`src/rtl/axis_rr_arb_if.sv`:
```
// AXI4-Stream style handshake bundle shared by the arbiter ports.
// DATA_W is the payload width in bits and must be a multiple of 8.
interface my_axis_if #(
  parameter int DATA_W = 8
);
  logic [DATA_W-1:0]   tdata;
  logic [DATA_W/8-1:0] tkeep;
  logic                tlast;
  logic                tvalid;
  logic                tready;

  // Stream source side: drives payload and valid, observes ready.
  modport master (output tdata, output tkeep, output tlast, output tvalid,
                  input  tready);

  // Stream sink side: observes payload and valid, drives ready.
  modport slave  (input  tdata, input  tkeep, input  tlast, input  tvalid,
                  output tready);
endinterface

```
`src/rtl/axis_rr_arb.sv`:
```
// Two-input packet-level round-robin arbiter for AXI4-Stream.
// A grant is taken in IDLE and held for the whole packet; the winning
// stream is then passed straight through with no buffering. One IDLE
// cycle always separates consecutive packets, which is where arbitration
// happens. Per-source packet counters wrap silently.
module axis_rr_arb #(
  parameter int DATA_W = 8,
  parameter int CNT_W  = 16
) (
  input  logic             clk,
  input  logic             rst_n,
  my_axis_if.slave         s0_axis,
  my_axis_if.slave         s1_axis,
  my_axis_if.master        m_axis,
  output logic             busy,
  output logic             grant,
  output logic [CNT_W-1:0] pkt_cnt0,
  output logic [CNT_W-1:0] pkt_cnt1
);

  localparam int KEEP_W = DATA_W / 8;

  typedef enum logic {
    IDLE   = 1'b0,
    ACTIVE = 1'b1
  } state_e;

  state_e            state_q, state_d;
  logic              grant_q, grant_d;
  // Reset to 1 so that s0 wins the very first contention.
  logic              last_grant_q, last_grant_d;
  logic [CNT_W-1:0]  cnt0_q, cnt0_d;
  logic [CNT_W-1:0]  cnt1_q, cnt1_d;

  // Payload of whichever input currently holds (or last held) the grant.
  logic [DATA_W-1:0] sel_data;
  logic [KEEP_W-1:0] sel_keep;
  logic              sel_last;
  logic              sel_valid;
  logic              pkt_end;

  // Select the granted input; only meaningful while ACTIVE.
  always_comb begin
    if (grant_q) begin
      sel_data  = s1_axis.tdata;
      sel_keep  = s1_axis.tkeep;
      sel_last  = s1_axis.tlast;
      sel_valid = s1_axis.tvalid;
    end else begin
      sel_data  = s0_axis.tdata;
      sel_keep  = s0_axis.tkeep;
      sel_last  = s0_axis.tlast;
      sel_valid = s0_axis.tvalid;
    end
  end

  // Last beat of the granted packet handed over to the sink this cycle.
  assign pkt_end = (state_q == ACTIVE) && sel_valid && m_axis.tready && sel_last;

  // State, grant and counter registers; reset forces IDLE at once.
  always_ff @(posedge clk or negedge rst_n) begin
    if (!rst_n) begin
      state_q      <= IDLE;
      grant_q      <= 1'b0;
      last_grant_q <= 1'b1;
      cnt0_q       <= '0;
      cnt1_q       <= '0;
    end else begin
      state_q      <= state_d;
      grant_q      <= grant_d;
      last_grant_q <= last_grant_d;
      cnt0_q       <= cnt0_d;
      cnt1_q       <= cnt1_d;
    end
  end

  // Next-state: arbitrate in IDLE, hold the grant in ACTIVE until tlast moves.
  always_comb begin
    state_d      = state_q;
    grant_d      = grant_q;
    last_grant_d = last_grant_q;
    unique case (state_q)
      IDLE: begin
        if (s0_axis.tvalid && s1_axis.tvalid) begin
          // Contention: hand the packet to whoever did not go last.
          grant_d = ~last_grant_q;
          state_d = ACTIVE;
        end else if (s0_axis.tvalid) begin
          grant_d = 1'b0;
          state_d = ACTIVE;
        end else if (s1_axis.tvalid) begin
          grant_d = 1'b1;
          state_d = ACTIVE;
        end
      end
      ACTIVE: begin
        if (pkt_end) begin
          state_d      = IDLE;
          last_grant_d = grant_q;
        end
      end
      default: state_d = IDLE;
    endcase
  end

  // Packet counters advance once per completed packet and wrap freely.
  always_comb begin
    cnt0_d = cnt0_q;
    cnt1_d = cnt1_q;
    if (pkt_end) begin
      if (grant_q) cnt1_d = cnt1_q + 1'b1;
      else         cnt0_d = cnt0_q + 1'b1;
    end
  end

  // Outputs: pass-through of the granted input while ACTIVE, all quiet in IDLE.
  always_comb begin
    m_axis.tdata   = '0;
    m_axis.tkeep   = '0;
    m_axis.tlast   = 1'b0;
    m_axis.tvalid  = 1'b0;
    s0_axis.tready = 1'b0;
    s1_axis.tready = 1'b0;
    busy           = 1'b0;
    if (state_q == ACTIVE) begin
      busy          = 1'b1;
      m_axis.tdata  = sel_data;
      m_axis.tkeep  = sel_keep;
      m_axis.tlast  = sel_last;
      m_axis.tvalid = sel_valid;
      if (grant_q) s1_axis.tready = m_axis.tready;
      else         s0_axis.tready = m_axis.tready;
    end
  end

  assign grant    = grant_q;
  assign pkt_cnt0 = cnt0_q;
  assign pkt_cnt1 = cnt1_q;

endmodule

```
`src/flat_wrapper.sv`:
```
// flat-port wrapper written by rule: the top's interface ports become plain ports
module axis_rr_arb_flat 
#(
  parameter int DATA_W = 8,
  parameter int CNT_W  = 16
)
  (clk, rst_n, busy, grant, pkt_cnt0, pkt_cnt1, s0_axis_tdata, s0_axis_tkeep, s0_axis_tlast, s0_axis_tvalid, s0_axis_tready, s1_axis_tdata, s1_axis_tkeep, s1_axis_tlast, s1_axis_tvalid, s1_axis_tready, m_axis_tdata, m_axis_tkeep, m_axis_tlast, m_axis_tvalid, m_axis_tready);
  my_axis_if #(.DATA_W(DATA_W)) s0_axis_i ();
  my_axis_if #(.DATA_W(DATA_W)) s1_axis_i ();
  my_axis_if #(.DATA_W(DATA_W)) m_axis_i ();
  input  logic clk;
  input  logic rst_n;
  output logic busy;
  output logic grant;
  output logic [CNT_W-1:0] pkt_cnt0;
  output logic [CNT_W-1:0] pkt_cnt1;
  input wire logic [$bits(s0_axis_i.tdata)-1:0] s0_axis_tdata;
  input wire logic [$bits(s0_axis_i.tkeep)-1:0] s0_axis_tkeep;
  input wire logic [$bits(s0_axis_i.tlast)-1:0] s0_axis_tlast;
  input wire logic [$bits(s0_axis_i.tvalid)-1:0] s0_axis_tvalid;
  output wire logic [$bits(s0_axis_i.tready)-1:0] s0_axis_tready;
  input wire logic [$bits(s1_axis_i.tdata)-1:0] s1_axis_tdata;
  input wire logic [$bits(s1_axis_i.tkeep)-1:0] s1_axis_tkeep;
  input wire logic [$bits(s1_axis_i.tlast)-1:0] s1_axis_tlast;
  input wire logic [$bits(s1_axis_i.tvalid)-1:0] s1_axis_tvalid;
  output wire logic [$bits(s1_axis_i.tready)-1:0] s1_axis_tready;
  output wire logic [$bits(m_axis_i.tdata)-1:0] m_axis_tdata;
  output wire logic [$bits(m_axis_i.tkeep)-1:0] m_axis_tkeep;
  output wire logic [$bits(m_axis_i.tlast)-1:0] m_axis_tlast;
  output wire logic [$bits(m_axis_i.tvalid)-1:0] m_axis_tvalid;
  input wire logic [$bits(m_axis_i.tready)-1:0] m_axis_tready;
  assign s0_axis_i.tdata = s0_axis_tdata;
  assign s0_axis_i.tkeep = s0_axis_tkeep;
  assign s0_axis_i.tlast = s0_axis_tlast;
  assign s0_axis_i.tvalid = s0_axis_tvalid;
  assign s0_axis_tready = s0_axis_i.tready;
  assign s1_axis_i.tdata = s1_axis_tdata;
  assign s1_axis_i.tkeep = s1_axis_tkeep;
  assign s1_axis_i.tlast = s1_axis_tlast;
  assign s1_axis_i.tvalid = s1_axis_tvalid;
  assign s1_axis_tready = s1_axis_i.tready;
  assign m_axis_tdata = m_axis_i.tdata;
  assign m_axis_tkeep = m_axis_i.tkeep;
  assign m_axis_tlast = m_axis_i.tlast;
  assign m_axis_tvalid = m_axis_i.tvalid;
  assign m_axis_i.tready = m_axis_tready;
  axis_rr_arb #(.DATA_W(DATA_W), .CNT_W(CNT_W)) u_core (.clk(clk), .rst_n(rst_n), .s0_axis(s0_axis_i), .s1_axis(s1_axis_i), .m_axis(m_axis_i), .busy(busy), .grant(grant), .pkt_cnt0(pkt_cnt0), .pkt_cnt1(pkt_cnt1));
endmodule
```
`config.mk`:
```
export PLATFORM = asap7
export DESIGN_NAME = axis_rr_arb_flat
export DESIGN_NICKNAME = d
export VERILOG_FILES = /design/src/rtl/axis_rr_arb_if.sv /design/src/rtl/axis_rr_arb.sv /design/src/flat_wrapper.sv
export SDC_FILE = /design/constraint.sdc
export NUM_CORES = 1
export LEC_CHECK = 0
export ABC_AREA = 0
export BUFFER_PORTS_ARGS = -buffer_cell BUFx2_ASAP7_75t_R
export CAP_MARGIN = 20
export CORE_MARGIN = 1.5
export CORE_UTILIZATION = 30
export CORNER = BC
export DETAILED_ROUTE_END_ITERATION = 8
export SLEW_MARGIN = 10
export SYNTH_ARGS = -nofsm -noshare
export SYNTH_HDL_FRONTEND = slang
export SYNTH_SLANG_ARGS = --single-unit
```
`constraint.sdc`:
```
# times in ps, capacitances in fF
create_clock -name clk -period 330 [get_ports clk]
set_clock_uncertainty 20 [all_clocks]
set_input_delay 33 -clock clk [delete_from_list [all_inputs] [get_ports clk]]
set_output_delay 33 -clock clk [all_outputs]
set_load 1 [all_outputs]
```
==> After elaboration in Yosys (flattened, before gate mapping) <==
Index checks and enable logic that the tools add are counted.
{ "totals": {"in_bits": 25, "ff_bits": 35} }
{ "classes": {"muxes": 21, "add_sub_neg": 2, "reduce_logical": 9, "n_bitwise": 3} }
{ "ops": {"columns": ["cell", "count"], "rows": [
  ["16-bit by 1-bit adder with 16-bit output, second input constant", 2],
  ["1-bit 2-to-1 mux", 18],
  ["8-bit 2-to-1 mux", 2],
  ["2-bit AND reduction", 4],
  ["1-bit logical AND", 4],
  ["1-bit NOT", 3],
  ["3-bit nonzero test", 1],
  ["1-bit case mux with 2 select lines", 1]
]} }

==> Depth between registers and ports, before layout <==
{ "logic_depth": {"word_depth": 6, "depth_mapped": 7} }

==> Worst setup path before layout <==
OpenSTA, ideal clock, no wires.
{ "synth_timing": {"path_type": "register to register", "from": "register u_core.cnt0_q[1] (netlist: u_core.pkt_cnt0[1])", "to": "register u_core.cnt0_q[9] (netlist: u_core.pkt_cnt0[9])", "n_path_buf": 1, "required_ps": 295.3, "path_stages_with_launch": 6, "arrival_ps": 178.4, "slack_ps": 117.0, "synth_period_minus_slack_ps": 213.0, "setup_time_ps": 14.7, "path_cell_list": "DFFASRHQNx1 -> OR5x1 -> OR2x2 -> BUFx3 -> OR5x1 -> XNOR2x2"} }
{ "synth_between": {"elab_chain_len": 1} }
{ "synth_rtl": {"columns": ["item", "line_no", "source"], "rows": [
  ["start, declared", "axis_rr_arb.sv:32", "logic [CNT_W-1:0] cnt0_q, cnt0_d;"],
  ["start signal, assigned", "axis_rr_arb.sv:72", "cnt0_q <= cnt0_d;"],
  ["16-bit by 1-bit adder with 16-bit output", "axis_rr_arb.sv:112", "else cnt0_d = cnt0_q + 1'b1;"]
]} }
Every way passes these cells.
A chain may end at the register's enable or synchronous reset.

==> Final worst setup path <==
{ "layout_timing": {"from": "register u_core.grant_q (netlist: u_core.grant)", "to": "register u_core.cnt0_q[9] (netlist: u_core.pkt_cnt0[9])"} }
{ "layout_between": {"elab_chain_len": 5} }
{ "layout_rtl": {"columns": ["item", "line_no", "source"], "rows": [
  ["start, declared", "axis_rr_arb.sv:29", "logic grant_q, grant_d;"],
  ["start signal, assigned", "axis_rr_arb.sv:70", "grant_q <= grant_d;"],
  ["1-bit 2-to-1 mux", "axis_rr_arb.sv:44", "if (grant_q) begin"],
  ["1-bit logical AND (3 in a row)", "axis_rr_arb.sv:58", "assign pkt_end = (state_q == ACTIVE) && sel_valid && m_axis.tready && sel_last;"],
  ["2-bit AND reduction (no line) (*)", null, null]
]} }
Every way passes the cells marked *; elsewhere a longest branch is shown, timed or not.

==> results.md <==
* Post-synthesis simple-gate area fraction at 24.25%
* Max cap viols at 0
* Die ar. at 166.9 um2
* Number of global-route vias before repair at 2072
* Switching component of the power at 0.2012 mW
* Period utilization at 75.79%
* Peak supply drop at 4.234 mV
* Adder-cell share of the synthesized area at 0%
* Maximum number of pins on one net before global-route repair at 36
* Row cnt at 36
* Clock root cell: BUFx2_ASAP7_75t_R
* TritonCTS Sinks at 35
* Filler instances at 514
* Actual slew at the worst max-slew pin at 120.7 ps
* Final instance area at 38.32 um2
* Area post-placement at 37.27 um2
* Commonest non-fill, non-tap cells in the layout: 81 x BUFx2_ASAP7_75t_R, 40 x INVx1_ASAP7_75t_R, 35 x DFFASRHQNx1_ASAP7_75t_R, 35 x TIEHIx1_ASAP7_75t_R, 22 x AND2x2_ASAP7_75t_R
* IO buf count at 71
* Critical path's largest stage delay at 69 ps
* Relative contribution of sequential cells to total power at 36.3%
* H-tree depth at 2
* Number of antenna diodes at 0
* Run status: finished, final reports clean
* Iteration count of the initial detailed-routing pass at 2
* Area of the core at 96.05 um2
* Power after layout at 0.5541 mW
* Layout cell share with drive strength beyond 1 at 42.04%
* Number of buffers on the longest clock path at 2
* Distinct cell type count after synthesis at 23
* Critical path's most frequent cell: OR5x1_ASAP7_75t_R
* DR vias/cell at 5.609
* Count of nets left with antenna violations after detail routing at 0
* Number of hold-slack violations in the final timing report at 0
* Source of the critical timing path: u_core.grant
* Via count at 2165
* Synthesis-to-layout area growth at 29.78%
* Register area at 13.27 um2
* Max-Slew Margin vs Limit at 62.28%
* Kind of end point of the critical path: flop
* Critical path data required time at 336 ps
* Maximum clock frequency at 3998 MHz
* Worst-case setup slack after placement at 84.46 ps
* Flip-flop and latch count after synthesis at 35
* Final HPWL from detailed placement at 480.7 um
* Critical path class: reg -> reg
* Fraction of power consumed by combinational cells at 45.3%
* Leakage power of the design at 19.56 nW
* Dominant combinational cell family by area after synthesis: simple AND/OR/NAND/NOR gates
* Clock-pin slew on the worst setup and hold paths at 25 ps
* Post-cts resize count at 0
* CP cell instances: BUFx3 > NAND2x1 > OR5x1 > OR5x1 > XNOR2x2
* Max Transition Viols Final at 0
* Cell Int Power at 0.3529 mW
* Number of violations reported at the end of detailed-routing iteration 0 at 38
* Critical path capture point: u_core.pkt_cnt0[9]
* Commonest non-fill, non-tap cell in the layout: BUFx2_ASAP7_75t_R
* Synthesized area at 29.52 um2
* Fraction of power spent switching nets at 36.31%
* Minimum setup slack among reg-to-reg paths at 80 ps
* Average routed wire per standard cell at 1.585 um
* Global-route wire length before repair at 959 um
* Overall routing resource usage at 4.402%
* Worst Hold Margin at 3.271 ps
* Final Net Count at 338
* PD cells at 14460 mW/mm2
* Average instance area after synthesis at 0.1433 um2
* Unrepaired setup endpoints after global routing: false
* Leading cell types by total area after synthesis: DFFASRHQNx1_ASAP7_75t_R 45%, XNOR2x2_ASAP7_75t_R 11%, AND2x2_ASAP7_75t_R 6.5%
* End of the worst register-to-register path: u_core.pkt_cnt0[9]
* Cells after Synth at 206
* Post-route DRC at 0
* TritonCTS clock tree: built
* Length in cells of the worst reg-to-reg path at 5
* Final Critical Period at 250.1 ps
* Endpoint arrival time on the critical path at 256 ps
* Area taken by multi-input logic gates at 13.36 um2
* Total setup violations reported at the end of the flow at 0
* Clock power frac at 18.4%
* Parity-gate share of the synthesized area counting xor and xnor cells at 14.96%
* Top cell type's share of synthesized area at 44.94%
* Drt total wl at 612 um
* DIE HEIGHT at 12.92 um
* Initial core utilization at 30.74%
* Number of warnings issued by yosys at 1
* Compound-Gate Fraction of Synth Area at 6.025%
* Worst R2R Start: u_core.grant
* Cell type with the largest total area after synthesis: DFFASRHQNx1_ASAP7_75t_R
* Num CTS Buffers at 5
* Biggest fanout along the worst timing path at 17
* Worst-path cell with the longest stage delay: OR5x1_ASAP7_75t_R
* I/O pin cnt at 72
* Post-route worst setup slack at 79.89 ps
* Grt ovf at 0
* Crit start category: flop
* Horizontal die dimension at 12.92 um
* Routability cong. at 0.5075
* Insertion delay to the later sink of the worst-skew pair at 38 ps
* Part of the Yosys area used for sequential elements at 44.94%
* Final-layout setup total negative slack at 0 ps
* Type of the worst min-delay path: in -> reg
[kinds of logic after synthesis]
family / after synthesis
AOI/OAI and AO/OA: 18
xor gates and xnor gates: 27
other: 1
DFF: 35
and+or+nand+nor: 75
buffers and inverters: 50
[final cells by class]
type	count	area share [%]
inverter	40	4.566
multi-input combinational	120	34.86
timing repair buffer	76	14.50
clock inverter	1	0.2283
clock buffer	7	1.750
sequential	35	34.63
tap	72	5.479
tie	35	3.995
[layer usage]
metal	share of wire [%]	wire length [um]	global-route usage (%)
M2	37	227	9.206
M3	46	281	8.228
M4	7.0	43	1.963
M5	9.6	59	2.339
M6	0	0	0
M7	0	0	0
[synthesized netlist by cell type]
library cell / instances
NOR3x1_ASAP7_75t_R: 1
BUFx2_ASAP7_75t_R: 4
AND2x2_ASAP7_75t_R: 22
TIEHIx1_ASAP7_75t_R: 1
NAND2x1_ASAP7_75t_R: 4
DFFASRHQNx1_ASAP7_75t_R: 35
OR4x1_ASAP7_75t_R: 16
OR3x1_ASAP7_75t_R: 13
OA21x2_ASAP7_75t_R: 4
AOI21x1_ASAP7_75t_R: 1
NOR2x1_ASAP7_75t_R: 6
AO21x1_ASAP7_75t_R: 9
OAI21x1_ASAP7_75t_R: 3
AND3x1_ASAP7_75t_R: 2
BUFx12f_ASAP7_75t_R: 1
XNOR2x2_ASAP7_75t_R: 21
OR2x2_ASAP7_75t_R: 1
BUFx6f_ASAP7_75t_R: 2
OR5x1_ASAP7_75t_R: 10
XNOR2x1_ASAP7_75t_R: 6
AO32x1_ASAP7_75t_R: 1
INVx1_ASAP7_75t_R: 40
BUFx3_ASAP7_75t_R: 3
[critical path, delay by kind of cell, from the launching register on]
kind / cells / cell delay (ps)
xor gates and xnor gates: 1 / 21
buffers and inverters: 1 / 25
DFF: 1 / 46
and+or+nand+nor: 3 / 119
[sequential cells by signal, indices dropped and copies added, names as in the netlist]
register / count
u_core.grant: 1
u_core.pkt_cnt1: 16
u_core.last_grant_q: 1
u_core.pkt_cnt0: 16
u_core.state_q: 1
[worst min path at each step]
stage / startpoint / to / slack (ps) / cells past startpoint
after global placement: u_core.last_grant_q / u_core.last_grant_q / 21 / 1
after floorplan: rst_n / u_core.last_grant_q / -13 / 0
after CTS: s1_axis_tvalid / u_core.grant / 0.09 / 4
after detailed placement: u_core.last_grant_q / u_core.last_grant_q / 22 / 1
final: m_axis_tready / u_core.last_grant_q / 3 / 4
after global routing: m_axis_tready / u_core.last_grant_q / 2 / 4
[stage by stage]
step,instances,utilization (%)
6_report,386,39.89
5_1_grt,386,39.89
4_1_cts,384,39.74
3_3_place_gp,374,38.80
2_1_floorplan,240,-
3_5_place_dp,374,38.80
[power by group through the flow]
stage	clock, mW	combinational (mW)	sequential [mW]
global placement	0	0.252	0.205
finish	0.102	0.251	0.201
floorplan	0	0.186	0.197
detailed placement	0	0.253	0.205
global route	0.109	0.266	0.204
CTS	0.104	0.254	0.201
[what timing repair did]
| action | in CTS | in global routing |
|---|---|---|
| hold buffers | 2 | 2 |
| setup buffers | 0 | 0 |
| endpoints found under the hold margin | 35 | 2 |
No activity file was read; power rests on OpenSTA's default activity.
